[src/rtl/lcd_pkg.sv]
// Shared definitions for the HD44780 4-bit LCD engines: state encodings,
// default timing constants and the RS/RW control field layout.
package lcd_pkg;

    localparam logic [3:0] S_IDLE        = 4'd0;
    localparam logic [3:0] S_SETUP_HIGH  = 4'd1;
    localparam logic [3:0] S_ACTIVE_HIGH = 4'd2;
    localparam logic [3:0] S_HOLD_HIGH   = 4'd3;
    localparam logic [3:0] S_GAP         = 4'd4;
    localparam logic [3:0] S_SETUP_LOW   = 4'd5;
    localparam logic [3:0] S_ACTIVE_LOW  = 4'd6;
    localparam logic [3:0] S_HOLD_LOW    = 4'd7;
    localparam logic [3:0] S_DONE        = 4'd8;

    typedef enum logic [3:0] {
        ST_IDLE        = S_IDLE,
        ST_SETUP_HIGH  = S_SETUP_HIGH,
        ST_ACTIVE_HIGH = S_ACTIVE_HIGH,
        ST_HOLD_HIGH   = S_HOLD_HIGH,
        ST_GAP         = S_GAP,
        ST_SETUP_LOW   = S_SETUP_LOW,
        ST_ACTIVE_LOW  = S_ACTIVE_LOW,
        ST_HOLD_LOW    = S_HOLD_LOW,
        ST_DONE        = S_DONE
    } lcd_state_t;

    localparam int DEF_T_SETUP   = 2;
    localparam int DEF_T_E_HIGH  = 12;
    localparam int DEF_T_HOLD    = 1;
    localparam int DEF_T_GAP     = 50;
    localparam int DEF_T_DONE    = 2;
    localparam int DEF_MAX_POLLS = 255;

    localparam int TIMER_W     = 12;
    localparam int CTRL_W      = 2;
    localparam int CTRL_RS_BIT = 1;
    localparam int CTRL_RW_BIT = 0;

endpackage

[src/rtl/lcd_nibble_timer.sv]
// Phase timer for the LCD engines: free-running count with synchronous clear
// and a terminal-count flag on the last cycle of a phase of length 'limit'.
module lcd_nibble_timer
    import lcd_pkg::*;
(
    input  logic               clk,
    input  logic               reset,
    input  logic               clear,
    input  logic [TIMER_W-1:0] limit,
    output logic               tc
);

    logic [TIMER_W-1:0] count_r;

    // Phase counter, restarted by the owning FSM on every state change
    always_ff @(posedge clk or posedge reset) begin
        if (reset) begin
            count_r <= {TIMER_W{1'b0}};
        end else if (clear) begin
            count_r <= {TIMER_W{1'b0}};
        end else begin
            count_r <= count_r + {{(TIMER_W-1){1'b0}}, 1'b1};
        end
    end

    assign tc = (count_r == (limit - {{(TIMER_W-1){1'b0}}, 1'b1}));

endmodule

[src/rtl/lcd_read_fsm.sv]
// 4-bit-mode LCD read engine: status (RS=0) or data (RS=1) byte read.
// Optional busy-flag polling is enabled by defining LCD_BUSY_POLL_EN.
module lcd_read_fsm
    import lcd_pkg::*;
#(
    parameter int T_SETUP  = DEF_T_SETUP,
    parameter int T_E_HIGH = DEF_T_E_HIGH,
    parameter int T_HOLD   = DEF_T_HOLD,
    parameter int T_GAP    = DEF_T_GAP,
    parameter int T_DONE   = DEF_T_DONE
`ifdef LCD_BUSY_POLL_EN
    , parameter int MAX_POLLS = DEF_MAX_POLLS
`endif
) (
    input  logic       clk,
    input  logic       reset,
    input  logic       start,
    input  logic       rs_sel,
    input  logic [3:0] sf_d_in,
    output logic       lcd_e,
    output logic       lcd_rs,
    output logic       lcd_rw,
    output logic       sf_d_oe,
    output logic       active,
    output logic       done,
    output logic [7:0] rd_data,
    output logic       busy_flag,
    output logic [6:0] addr,
    output logic       timeout
);

    lcd_state_t         state_r;
    lcd_state_t         next_state_s;
    logic [TIMER_W-1:0] limit_s;
    logic               tc_s;
    logic               clear_s;
    logic               rs_lat_r;
    logic               rs_next_s;
    logic [CTRL_W-1:0]  ctrl_s;
    logic               done_entry_s;
    logic               done_gate_s;
    logic               poll_loop_s;

    lcd_nibble_timer u_timer (
        .clk   (clk),
        .reset (reset),
        .clear (clear_s),
        .limit (limit_s),
        .tc    (tc_s)
    );

    // State register
    always_ff @(posedge clk or posedge reset) begin
        if (reset) begin
            state_r <= ST_IDLE;
        end else begin
            state_r <= next_state_s;
        end
    end

    // Next-state and phase-length selection
    always_comb begin
        next_state_s = state_r;
        limit_s      = {{(TIMER_W-1){1'b0}}, 1'b1};
        case (state_r)
            ST_IDLE: begin
                if (start) next_state_s = ST_SETUP_HIGH;
                else       next_state_s = ST_IDLE;
            end
            ST_SETUP_HIGH: begin
                limit_s = TIMER_W'(T_SETUP);
                if (tc_s) next_state_s = ST_ACTIVE_HIGH;
                else      next_state_s = ST_SETUP_HIGH;
            end
            ST_ACTIVE_HIGH: begin
                limit_s = TIMER_W'(T_E_HIGH);
                if (tc_s) next_state_s = ST_HOLD_HIGH;
                else      next_state_s = ST_ACTIVE_HIGH;
            end
            ST_HOLD_HIGH: begin
                limit_s = TIMER_W'(T_HOLD);
                if (tc_s) next_state_s = ST_GAP;
                else      next_state_s = ST_HOLD_HIGH;
            end
            // The gap also separates successive polls; then it restarts the upper nibble
            ST_GAP: begin
                limit_s = TIMER_W'(T_GAP);
                if (tc_s && poll_loop_s) next_state_s = ST_SETUP_HIGH;
                else if (tc_s)           next_state_s = ST_SETUP_LOW;
                else                     next_state_s = ST_GAP;
            end
            ST_SETUP_LOW: begin
                limit_s = TIMER_W'(T_SETUP);
                if (tc_s) next_state_s = ST_ACTIVE_LOW;
                else      next_state_s = ST_SETUP_LOW;
            end
            ST_ACTIVE_LOW: begin
                limit_s = TIMER_W'(T_E_HIGH);
                if (tc_s) next_state_s = ST_HOLD_LOW;
                else      next_state_s = ST_ACTIVE_LOW;
            end
            ST_HOLD_LOW: begin
                limit_s = TIMER_W'(T_HOLD);
                if (tc_s) next_state_s = ST_DONE;
                else      next_state_s = ST_HOLD_LOW;
            end
            ST_DONE: begin
                limit_s = TIMER_W'(T_DONE);
                if (tc_s && poll_loop_s) next_state_s = ST_GAP;
                else if (tc_s)           next_state_s = ST_IDLE;
                else                     next_state_s = ST_DONE;
            end
            default: begin
                next_state_s = ST_IDLE;
            end
        endcase
    end

    assign clear_s      = (next_state_s != state_r) || (state_r == ST_IDLE);
    assign done_entry_s = (state_r == ST_HOLD_LOW) && (next_state_s == ST_DONE);

    // RS/RW for the upcoming cycle; RS comes straight from rs_sel on the accepting edge
    always_comb begin
        ctrl_s    = {CTRL_W{1'b0}};
        rs_next_s = (state_r == ST_IDLE) ? rs_sel : rs_lat_r;
        if (next_state_s == ST_IDLE) begin
            ctrl_s = {CTRL_W{1'b0}};
        end else begin
            ctrl_s[CTRL_RS_BIT] = rs_next_s;
            ctrl_s[CTRL_RW_BIT] = 1'b1;
        end
    end

    // Registered pin, handshake and capture outputs
    always_ff @(posedge clk or posedge reset) begin
        if (reset) begin
            lcd_e     <= 1'b0;
            lcd_rs    <= 1'b0;
            lcd_rw    <= 1'b0;
            active    <= 1'b0;
            done      <= 1'b0;
            rs_lat_r  <= 1'b0;
            rd_data   <= 8'h00;
            busy_flag <= 1'b0;
            addr      <= 7'h00;
        end else begin
            lcd_e  <= (next_state_s == ST_ACTIVE_HIGH) || (next_state_s == ST_ACTIVE_LOW);
            lcd_rs <= ctrl_s[CTRL_RS_BIT];
            lcd_rw <= ctrl_s[CTRL_RW_BIT];
            active <= (next_state_s != ST_IDLE);
            done   <= done_entry_s && done_gate_s;
            if ((state_r == ST_IDLE) && start) rs_lat_r <= rs_sel;
            if ((state_r == ST_ACTIVE_HIGH) && tc_s) rd_data[7:4] <= sf_d_in;
            if ((state_r == ST_ACTIVE_LOW) && tc_s)  rd_data[3:0] <= sf_d_in;
            if (done_entry_s && !rs_lat_r) begin
                busy_flag <= rd_data[7];
                addr      <= rd_data[6:0];
            end
        end
    end

    assign sf_d_oe = 1'b0;

`ifdef LCD_BUSY_POLL_EN
    logic [7:0] poll_cnt_r;
    logic       repoll_r;
    logic       bf_s;
    logic       limit_hit_s;

    assign bf_s        = !rs_lat_r && rd_data[7];
    assign limit_hit_s = (poll_cnt_r >= 8'(MAX_POLLS - 1));
    assign done_gate_s = !bf_s || limit_hit_s;
    assign poll_loop_s = repoll_r;

    // Busy-poll bookkeeping: decide at DONE entry, count each restart out of GAP
    always_ff @(posedge clk or posedge reset) begin
        if (reset) begin
            poll_cnt_r <= 8'h00;
            repoll_r   <= 1'b0;
            timeout    <= 1'b0;
        end else if ((state_r == ST_IDLE) && start) begin
            poll_cnt_r <= 8'h00;
            repoll_r   <= 1'b0;
            timeout    <= 1'b0;
        end else if (done_entry_s) begin
            repoll_r <= bf_s && !limit_hit_s;
            timeout  <= bf_s && limit_hit_s;
        end else if ((state_r == ST_GAP) && (next_state_s == ST_SETUP_HIGH)) begin
            repoll_r   <= 1'b0;
            poll_cnt_r <= poll_cnt_r + 8'h01;
        end
    end
`else
    assign done_gate_s = 1'b1;
    assign poll_loop_s = 1'b0;
    assign timeout     = 1'b0;
`endif

endmodule

[config.mk]
export PLATFORM = ihp-sg13g2
export DESIGN_NAME = lcd_read_fsm
export DESIGN_NICKNAME = d
export VERILOG_FILES = /design/src/rtl/lcd_pkg.sv /design/src/rtl/lcd_nibble_timer.sv /design/src/rtl/lcd_read_fsm.sv
export SDC_FILE = /design/constraint.sdc
export NUM_CORES = 1
export LEC_CHECK = 0
export BUFFER_PORTS_ARGS = -buffer_cell sg13g2_buf_2
export CAP_MARGIN = 5
export CORE_MARGIN = 25
export CORE_UTILIZATION = 35
export DETAILED_ROUTE_END_ITERATION = 12
export GPL_ROUTABILITY_DRIVEN = 0
export PLACE_DENSITY = 0.59
export SYNTH_ARGS = -nofsm -noshare
export SYNTH_HDL_FRONTEND = slang
export SYNTH_HIERARCHICAL = 1
export SYNTH_SLANG_ARGS = --single-unit
[constraint.sdc]
create_clock -name clk -period 3.1 [get_ports clk]
set_clock_uncertainty 0.2 [all_clocks]
set_input_delay 0.62 -clock clk [delete_from_list [all_inputs] [get_ports clk]]
set_output_delay 0.62 -clock clk [all_outputs]
set_load 0.005 [all_outputs]
==> flow_summary.toml, run 1 <==
[clocking]
clk_latency_ns = 0.22
htree_levels = 3
clock_sinks = 37
cts_hold_buf = 0
cts_tree = "built"
cts_buffers = 9
cts_setup_buffers = 0
clock_path_buffers = 2
clkTransAtPathRegs_ns = 0.04
ctsResizeCount = 0
cts-root-buf = "buf_4"

[hold_path]
hold_path_class = "reg2reg"
hp-start = "busy_flag"
worstHoldPathCells = 1

[synthesis]
synth_area_um2 = 3630
ys_seq_area_share_pct = 50.0
yosysWarnings = 4
yosys-top-cells-count = "37 x dfrbpq_1, 21 x nor2_1, 20 x mux2_1"
synth_top_area_cell = "dfrbpq_1"
synth.distinct_cells = 33
synthCells = 199
synth.most_common_cell = "dfrbpq_1"
ys_ff_latch = 37
synth_top_area_share_pct = 50.0
ys.flop_type = "dfrbpq_1"
avgSynthCellArea_um2 = 18.2
ys_top_cells_by_area = "dfrbpq_1 50%, mux2_1 10%, xnor2_1 4.8%"

[sta]
post-route-period-util_pct = 90.9
fin_crit_ns = 2.82
rsz0062_at_grt = "no"
fmax_mhz = 355
setup_violations = 0
worstMarginPinSlew_ns = 0.398
fin_setup_tns_ns = 0
drv_slew = 0
slew_headroom_pct = 84.1
drv_fanout = 0
hold_viol = 0

[layout]
n_fill_cell = 604
drive_gt1_share_pct = 17.6
nets = 263
num_antenna_cells = 0
stdcell_count = 256
area_growth_pct = 13.3

[detailed_routing]
wl_per_cell_um = 22.5
drc = 0
metal3RoutedLength_mm = 2.72
metal4_length_um = 40
drt_first_pass_iters = 4
vias_per_cell = 5.59
metal2Wirelength_mm = 3.00
via_count = 1432
ant_nets = 0
drtIter0Drc = 113
wl_mm = 5.76

[global_routing]
grt_use_total_pct = 3.68
grt_max_degree = 9
grt_pass1_vias = 1554
grt_pass1_wl_mm = 9.83
antenna_found_initial = 0
gr-total-overflow = 0

[power]
leakage_nw = 385
power.density_nw_per_um2 = 272
vdd.ir_drop.worst_mv = 2.36

[setup_path]
crit_chain = "or3_1 > and3_1 > nor2_1 > nor4_2 > nand2_2 > or3_1 > a221oi_1 > and4_1 > nand2_2 > nor4_2 > buf_1 > mux2_1"
critPathMaxStageDelay_ns = 0.30
crit_type = "reg2reg"
crit_cells = 12
cpMaxStageDelayCell = "nor4_2"
crit_fanout = 8
r2r_start = "state_r[2]"
crit_arrival_ns = 2.72
ff2ff_path_depth = 12
endpoint_kind = "flop"
critPathLaunchType = "flop"
cp.required_ns = 3.00
critPathTopFamily = "simple AND/OR/NAND/NOR gates"
crit_buf_inv = 1
startpoint = "state_r[2]"

[flow_run]
maxCapViolCount = 0

[die]
rows = 26
die_h_um = 152
die_area_um2 = 23100
tap-cell-count = 0
coreArea_um2 = 9950
num_io_pins = 31
die_w_um = 152
initial_utilization_pct = 36.5

[status]
outcome = "finished, final reports clean"

[place]
placed_cells = 244
portBuffers = 28
hpwl_mm = 4.47
-- final cells by class --
class	count	area [µm²]	area share [%]
sequential	37	1810	44.1
inverter	12	70.8	1.72
clock inverter	3	16.3	0.397
clock buffer	9	131	3.18
multi-input combinational	140	1630	39.7
timing repair buffer	38	327	7.94
tie	17	123	3.00
-- power breakdown --
group,total [mW],switching (mW),internal (mW)
Clock,0.221,0.111,0.109
Sequential,0.746,0.0389,0.708
Combinational,0.150,0.0760,0.0737
-- cells by family (layout without fill, tap and decap cells) --
kind of cell / after synthesis / in the layout / share of synthesized area (%)
xor+xnor: 24 / 24 / 9.60
flops: 37 / 37 / 50.0
buf+inv: 21 / 62 / 4.85
other cells: 1 / 17 / 0.200
simple gates: 79 / 79 / 20.8
compound gates: 17 / 17 / 4.65
mux: 20 / 20 / 10.0
-- final timing paths --
| kind | slack [ns] | endpoint |
|---|---|---|
| max | 0.28 | addr[0] |
| min reg2reg | 0.12 | busy_flag |
| max reg2reg | 0.28 | addr[0] |
| min in group asynchronous | 0.49 | u_timer/count_r[3] |
| max in group asynchronous | 1.65 | rd_data[3] |
| min | 0.12 | busy_flag |
-- layer usage --
metal	global-route usage, %	vias to the layer above	share of wire [%]
Metal1	-	795	-
Metal4	0	0	0.69
Metal3	6.06	10	47
Metal2	8.99	627	52
Metal5	0	-	0
-- state kept, by name, summed over array words and instances (netlist names) --
signal           cells
u_timer/count_r     12
rd_data              8
addr                 7
state_r              4
active               1
busy_flag            1
done                 1
lcd_e                1
lcd_rs               1
rs_lat_r             1
-- placed cells by master (no fill, tap or decap), types with 3 or more instances in the layout --
cell type  instances
xor2_1            12
buf_4              9
nor2_1            21
tielo             17
nor4_1             4
buf_1             10
nor2b_1            3
a21oi_1            4
buf_2             28
o21ai_1            9
inv_1             14
nand2b_1           5
nand3b_1           3
nand2_1           12
nand3_1            7
xnor2_1           12
nand4_1            4
nor3_1             5
or3_1              4
mux2_1            20
dfrbpq_1          37
-- per-stage QoR --
step	power [mW]	hold WS, ns	setup WS (ns)	cell area (µm²)	util, %
after floorplan	0.868	0.0942	0.429	3740	-
after global routing	1.17	0.135	0.0458	4110	41.3
after detailed placement	0.902	0.109	0.323	3970	39.8
final	1.12	0.117	0.282	4110	41.3
after CTS	1.12	0.121	0.304	4110	41.3
after global placement	0.900	0.108	0.391	3970	39.8
(Power assumes the default switching activity.)
==> run 2: changes to the inputs <==
--- a/config.mk
+++ b/config.mk
@@ -9,6 +9,7 @@
 export CAP_MARGIN = 5
 export CORE_MARGIN = 25
 export CORE_UTILIZATION = 35
+export CTS_BUF_LIST = sg13g2_buf_8
 export DETAILED_ROUTE_END_ITERATION = 12
 export GPL_ROUTABILITY_DRIVEN = 0
 export PLACE_DENSITY = 0.59
==> flow_summary.toml, run 2 (synthesis results as in run 1) <==
[status]
outcome = "finished, final reports clean"

[layout]
top_regs = "u_timer/count_r: 12 flops, rd_data: 8 flops, addr: 7 flops"
nets = 263
drive_gt1_share_pct = 17.6
mostFrequentLayoutCells = "37 x dfrbpq_1, 28 x buf_2, 21 x nor2_1"
largest_register = "u_timer/count_r"
layout.cells.most_common = "dfrbpq_1"
stdcell_count = 256
area_growth_pct = 15.6
num_antenna_cells = 0
largest_reg_flops = 12
final_area_um2 = 4190

[die]
die_h_um = 152
die_area_um2 = 23100
num_io_pins = 31
coreArea_um2 = 9950
tap-cell-count = 0
initial_utilization_pct = 36.5
die_w_um = 152
rows = 26

[detailed_routing]
via_count = 1408
vias_per_cell = 5.50
drtIter0Drc = 84
wl_mm = 5.77
wl_per_cell_um = 22.5
metal2Wirelength_mm = 3.00
drc = 0
metal3RoutedLength_mm = 2.70
metal4_length_um = 65
ant_nets = 0
drt_first_pass_iters = 4

[setup_path]
endpoint_kind = "flop"
critPathLaunchType = "flop"
cp.required_ns = 2.95
crit_arrival_ns = 2.64
crit_fanout = 8
crit_type = "reg2reg"

[sta]
rsz0062_at_grt = "no"
drv_slew = 0
worstMarginPinSlew_ns = 0.400
slew_headroom_pct = 84.1
hold_viol = 0
post-route-period-util_pct = 89.9
fin_setup_tns_ns = 0
fin_crit_ns = 2.79
holdWs_ns = 0.113
setup_violations = 0
fmax_mhz = 359
drv_fanout = 0
worst_slack_ns = 0.313

[clocking]
clkTransAtPathRegs_ns = 0.03
clk_latency_ns = 0.17
cts_hold_buf = 0
clock_sinks = 37
ctsResizeCount = 0
clock_path_buffers = 2
htree_levels = 3
cts_setup_buffers = 0
cts-root-buf = "buf_8"
cts_tree = "built"
cts_buffers = 9

[place]
hpwl_mm = 4.47
placed_cells = 244
dp_slack_ns = 0.323
portBuffers = 28
placed_area_um2 = 3970

[hold_path]
hold_path_class = "reg2reg"

[global_routing]
grt_pass1_vias = 1553
gr-total-overflow = 0
grt_pass1_wl_mm = 9.85
antenna_found_initial = 0
grt_use_total_pct = 3.73
grt_max_degree = 9

[power]
leakage_nw = 383
vdd.ir_drop.worst_mv = 2.10
power.density_nw_per_um2 = 296

[flow_run]
maxCapViolCount = 0
## run 2: final timing paths
check,from,endpoint,slack (ns),cells past startpoint
max,state_r[2],addr[6],0.31,12
min,busy_flag,busy_flag,0.11,1
max reg2reg,state_r[2],addr[6],0.31,12
min reg2reg,busy_flag,busy_flag,0.11,1
max in group asynchronous,reset,addr[4],1.59,4
min in group asynchronous,reset,u_timer/count_r[3],0.54,2
## run 2: metrics by stage
step	power (mW)	utilization, %
2_1_floorplan	0.868	-
3_3_place_gp	0.900	39.8
3_5_place_dp	0.902	39.8
4_1_cts	1.25	42.1
5_1_grt	1.30	42.1
6_report	1.24	42.1
## run 2: power breakdown
part,total [mW],internal (mW),switching (mW)
logic,0.150,0.0737,0.0762
registers,0.748,0.710,0.0380
clock network,0.344,0.216,0.128
## run 2: area by class of cell
class                           instances  area, µm²
Timing Repair Buffer                   38        327
Inverter                               12       70.8
Sequential cell                        37       1810
Multi-Input combinational cell        140       1630
Fill cell                             597       5760
Clock inverter                          3       16.3
Tie cell                               17        123
Clock buffer                            9        212
## run 2: metal layers
layer | GRT usage (%) | share of wire [%] | vias to the layer above
Metal1 | - | - | 797
Metal2 | 9.11 | 52 | 597
Metal3 | 6.14 | 47 | 14
Metal4 | 0 | 1.1 | 0
Metal5 | 0 | 0 | -
## run 2: critical path, stage by stage (launching register included)
cell and delay, ns:
dfrbpq_1 0.27, or3_1 0.14, and3_1 0.20, nor2_1 0.14, nor4_2 0.30, nand2_2 0.12
or3_1 0.16, a221oi_1 0.16, and4_1 0.30, nand2_2 0.12, nor4_2 0.12, buf_1 0.23
mux2_1 0.21
==> run 3: changes to the inputs <==
--- a/config.mk
+++ b/config.mk
@@ -12,7 +12,8 @@
 export CTS_BUF_LIST = sg13g2_buf_8
 export DETAILED_ROUTE_END_ITERATION = 12
 export GPL_ROUTABILITY_DRIVEN = 0
-export PLACE_DENSITY = 0.59
+export GPL_TIMING_DRIVEN = 0
+export PLACE_DENSITY = 0.6
 export SYNTH_ARGS = -nofsm -noshare
 export SYNTH_HDL_FRONTEND = slang
 export SYNTH_HIERARCHICAL = 1
==> flow_summary.toml, run 3 (synthesis results as in run 1) <==
[detailed_routing]
drc = 0
vias_per_cell = 5.53
wl_per_cell_um = 23.5
ant_nets = 0
via_count = 1483
drtIter0Drc = 92
wl_mm = 6.29
drt_first_pass_iters = 4

[power]
power.density_nw_per_um2 = 289
power_frac_seq_pct = 59.5
intPower_mw = 1.00
combPwrFrac_pct = 12.3
sw_frac_of_total_pct = 20.2
p_clk_share_pct = 28.2
p_sw_mw = 0.255
leakage_nw = 373
vdd.ir_drop.worst_mv = 1.73

[die]
rows = 26
die_w_um = 152
num_io_pins = 31
tap-cell-count = 0
die_area_um2 = 23100
die_h_um = 152
coreArea_um2 = 9950
initial_utilization_pct = 36.5

[clocking]
clkTransAtPathRegs_ns = 0.03
cts-root-buf = "buf_8"
clock_path_buffers = 2
clock_sinks = 37
clk_latency_ns = 0.17
cts_buffers = 9
cts_tree = "built"
htree_levels = 3
cts_hold_buf = 0

[global_routing]
gr-total-overflow = 0
grt_pass1_wl_mm = 10.3
antenna_found_initial = 0
grt_pass1_vias = 1612
grt_max_degree = 9
grt_use_total_pct = 3.92

[layout]
final_area_um2 = 4350
top_regs = "u_timer/count_r: 12 flops, rd_data: 8 flops, addr: 7 flops"
drive_gt1_share_pct = 19.4
mostFrequentLayoutCells = "37 x dfrbpq_1, 29 x buf_2, 20 x mux2_1, 20 x nor2_1"
largest_reg_flops = 12
finish.utilization_pct = 43.7
nets = 275
area_growth_pct = 19.9
num_antenna_cells = 0
largest_register = "u_timer/count_r"
layout.cells.most_common = "dfrbpq_1"

[sta]
post-route-period-util_pct = 90.2
worstMarginPinSlew_ns = 0.396
fmax_mhz = 358
slew_headroom_pct = 84.2
setup_violations = 0
hold_viol = 0
fin_crit_ns = 2.80
drv_fanout = 0
rsz0062_at_grt = "no"
drv_slew = 0
fin_setup_tns_ns = 0

[place]
placed_area_um2 = 4070
hpwl_mm = 4.78
portBuffers = 28

[flow_run]
maxCapViolCount = 0

[setup_path]
critPathLaunchType = "flop"
endpoint_kind = "flop"
crit_type = "reg2reg"
crit_arrival_ns = 2.64
cp.required_ns = 2.95
crit_fanout = 8

[status]
outcome = "finished, final reports clean"

[hold_path]
hold_path_class = "reg2reg"
[run 3: changes by cell type in the layout (fill, tap and decap cells not counted), sizes merged]
cell / before / now
buf: 47 / 59
[run 3: per-stage QoR]
| stage | worst slack (ns) | power [mW] | hold WS (ns) | std cells |
|---|---|---|---|---|
| after floorplan | 0.429 | 0.868 | 0.0942 | 215 |
| after global placement | -0.0395 | 0.897 | 0.107 | 243 |
| after detailed placement | -0.160 | 0.906 | 0.110 | 253 |
| after CTS | 0.0498 | 1.27 | 0.119 | 266 |
| after global routing | 0.0927 | 1.32 | 0.135 | 268 |
| final | 0.303 | 1.26 | 0.115 | 268 |
[run 3: cell type report]
cell class                      instances  area (µm²)
Fill cell                             608        5600
Timing Repair Buffer                   41         367
Clock buffer                            9         212
Inverter                               12        70.8
Buffer                                  9         105
Clock inverter                          3        16.3
Tie cell                               17         123
Multi-Input combinational cell        140        1640
Sequential cell                        37        1810
[run 3: what timing repair did]
item                       in CTS  in global routing
gates resized for setup         1                  1
setup endpoints to repair      12                 24
setup buffers                   1                  2
pin swaps                       1                  1
[run 3: layer usage]
layer	vias to the layer above	global-route usage [%]	wire (µm)
Metal5	-	0	0
Metal4	0	0	119
Metal3	22	6.17	2760
Metal2	635	9.94	3410
Metal1	826	-	-
[run 3: power groups by stage]
stage | Clock [mW] | Combinational [mW] | Sequential, mW
finish | 0.354 | 0.155 | 0.748
global route | 0.382 | 0.180 | 0.754
CTS | 0.362 | 0.154 | 0.749
detailed placement | 0 | 0.152 | 0.754
global placement | 0 | 0.144 | 0.753
floorplan | 0 | 0.125 | 0.743
[run 3: path summary, 6_finish.rpt]
path | startpoint | to | slack, ns | cells after the start
min | addr[5] | addr[5] | 0.12 | 1
min reg2reg | addr[5] | addr[5] | 0.12 | 1
max | state_r[0] | addr[1] | 0.30 | 15
min in group asynchronous | reset | state_r[0] | 0.65 | 3
max reg2reg | state_r[0] | addr[1] | 0.30 | 15
max in group asynchronous | reset | addr[1] | 1.74 | 4
[run 3: worst max-delay path, cell delays in order (launching register included)]
cell and delay, ns:
dfrbpq_1 0.19, buf_8 0.08, buf_1 0.15, o21ai_1 0.12
and3_1 0.23, nor2_1 0.15, nor4_2 0.11, buf_2 0.14
nand2_2 0.07, or3_1 0.16, a221oi_1 0.17, and4_1 0.31
nand2_2 0.13, nor4_2 0.19, buf_8 0.13, mux2_1 0.16
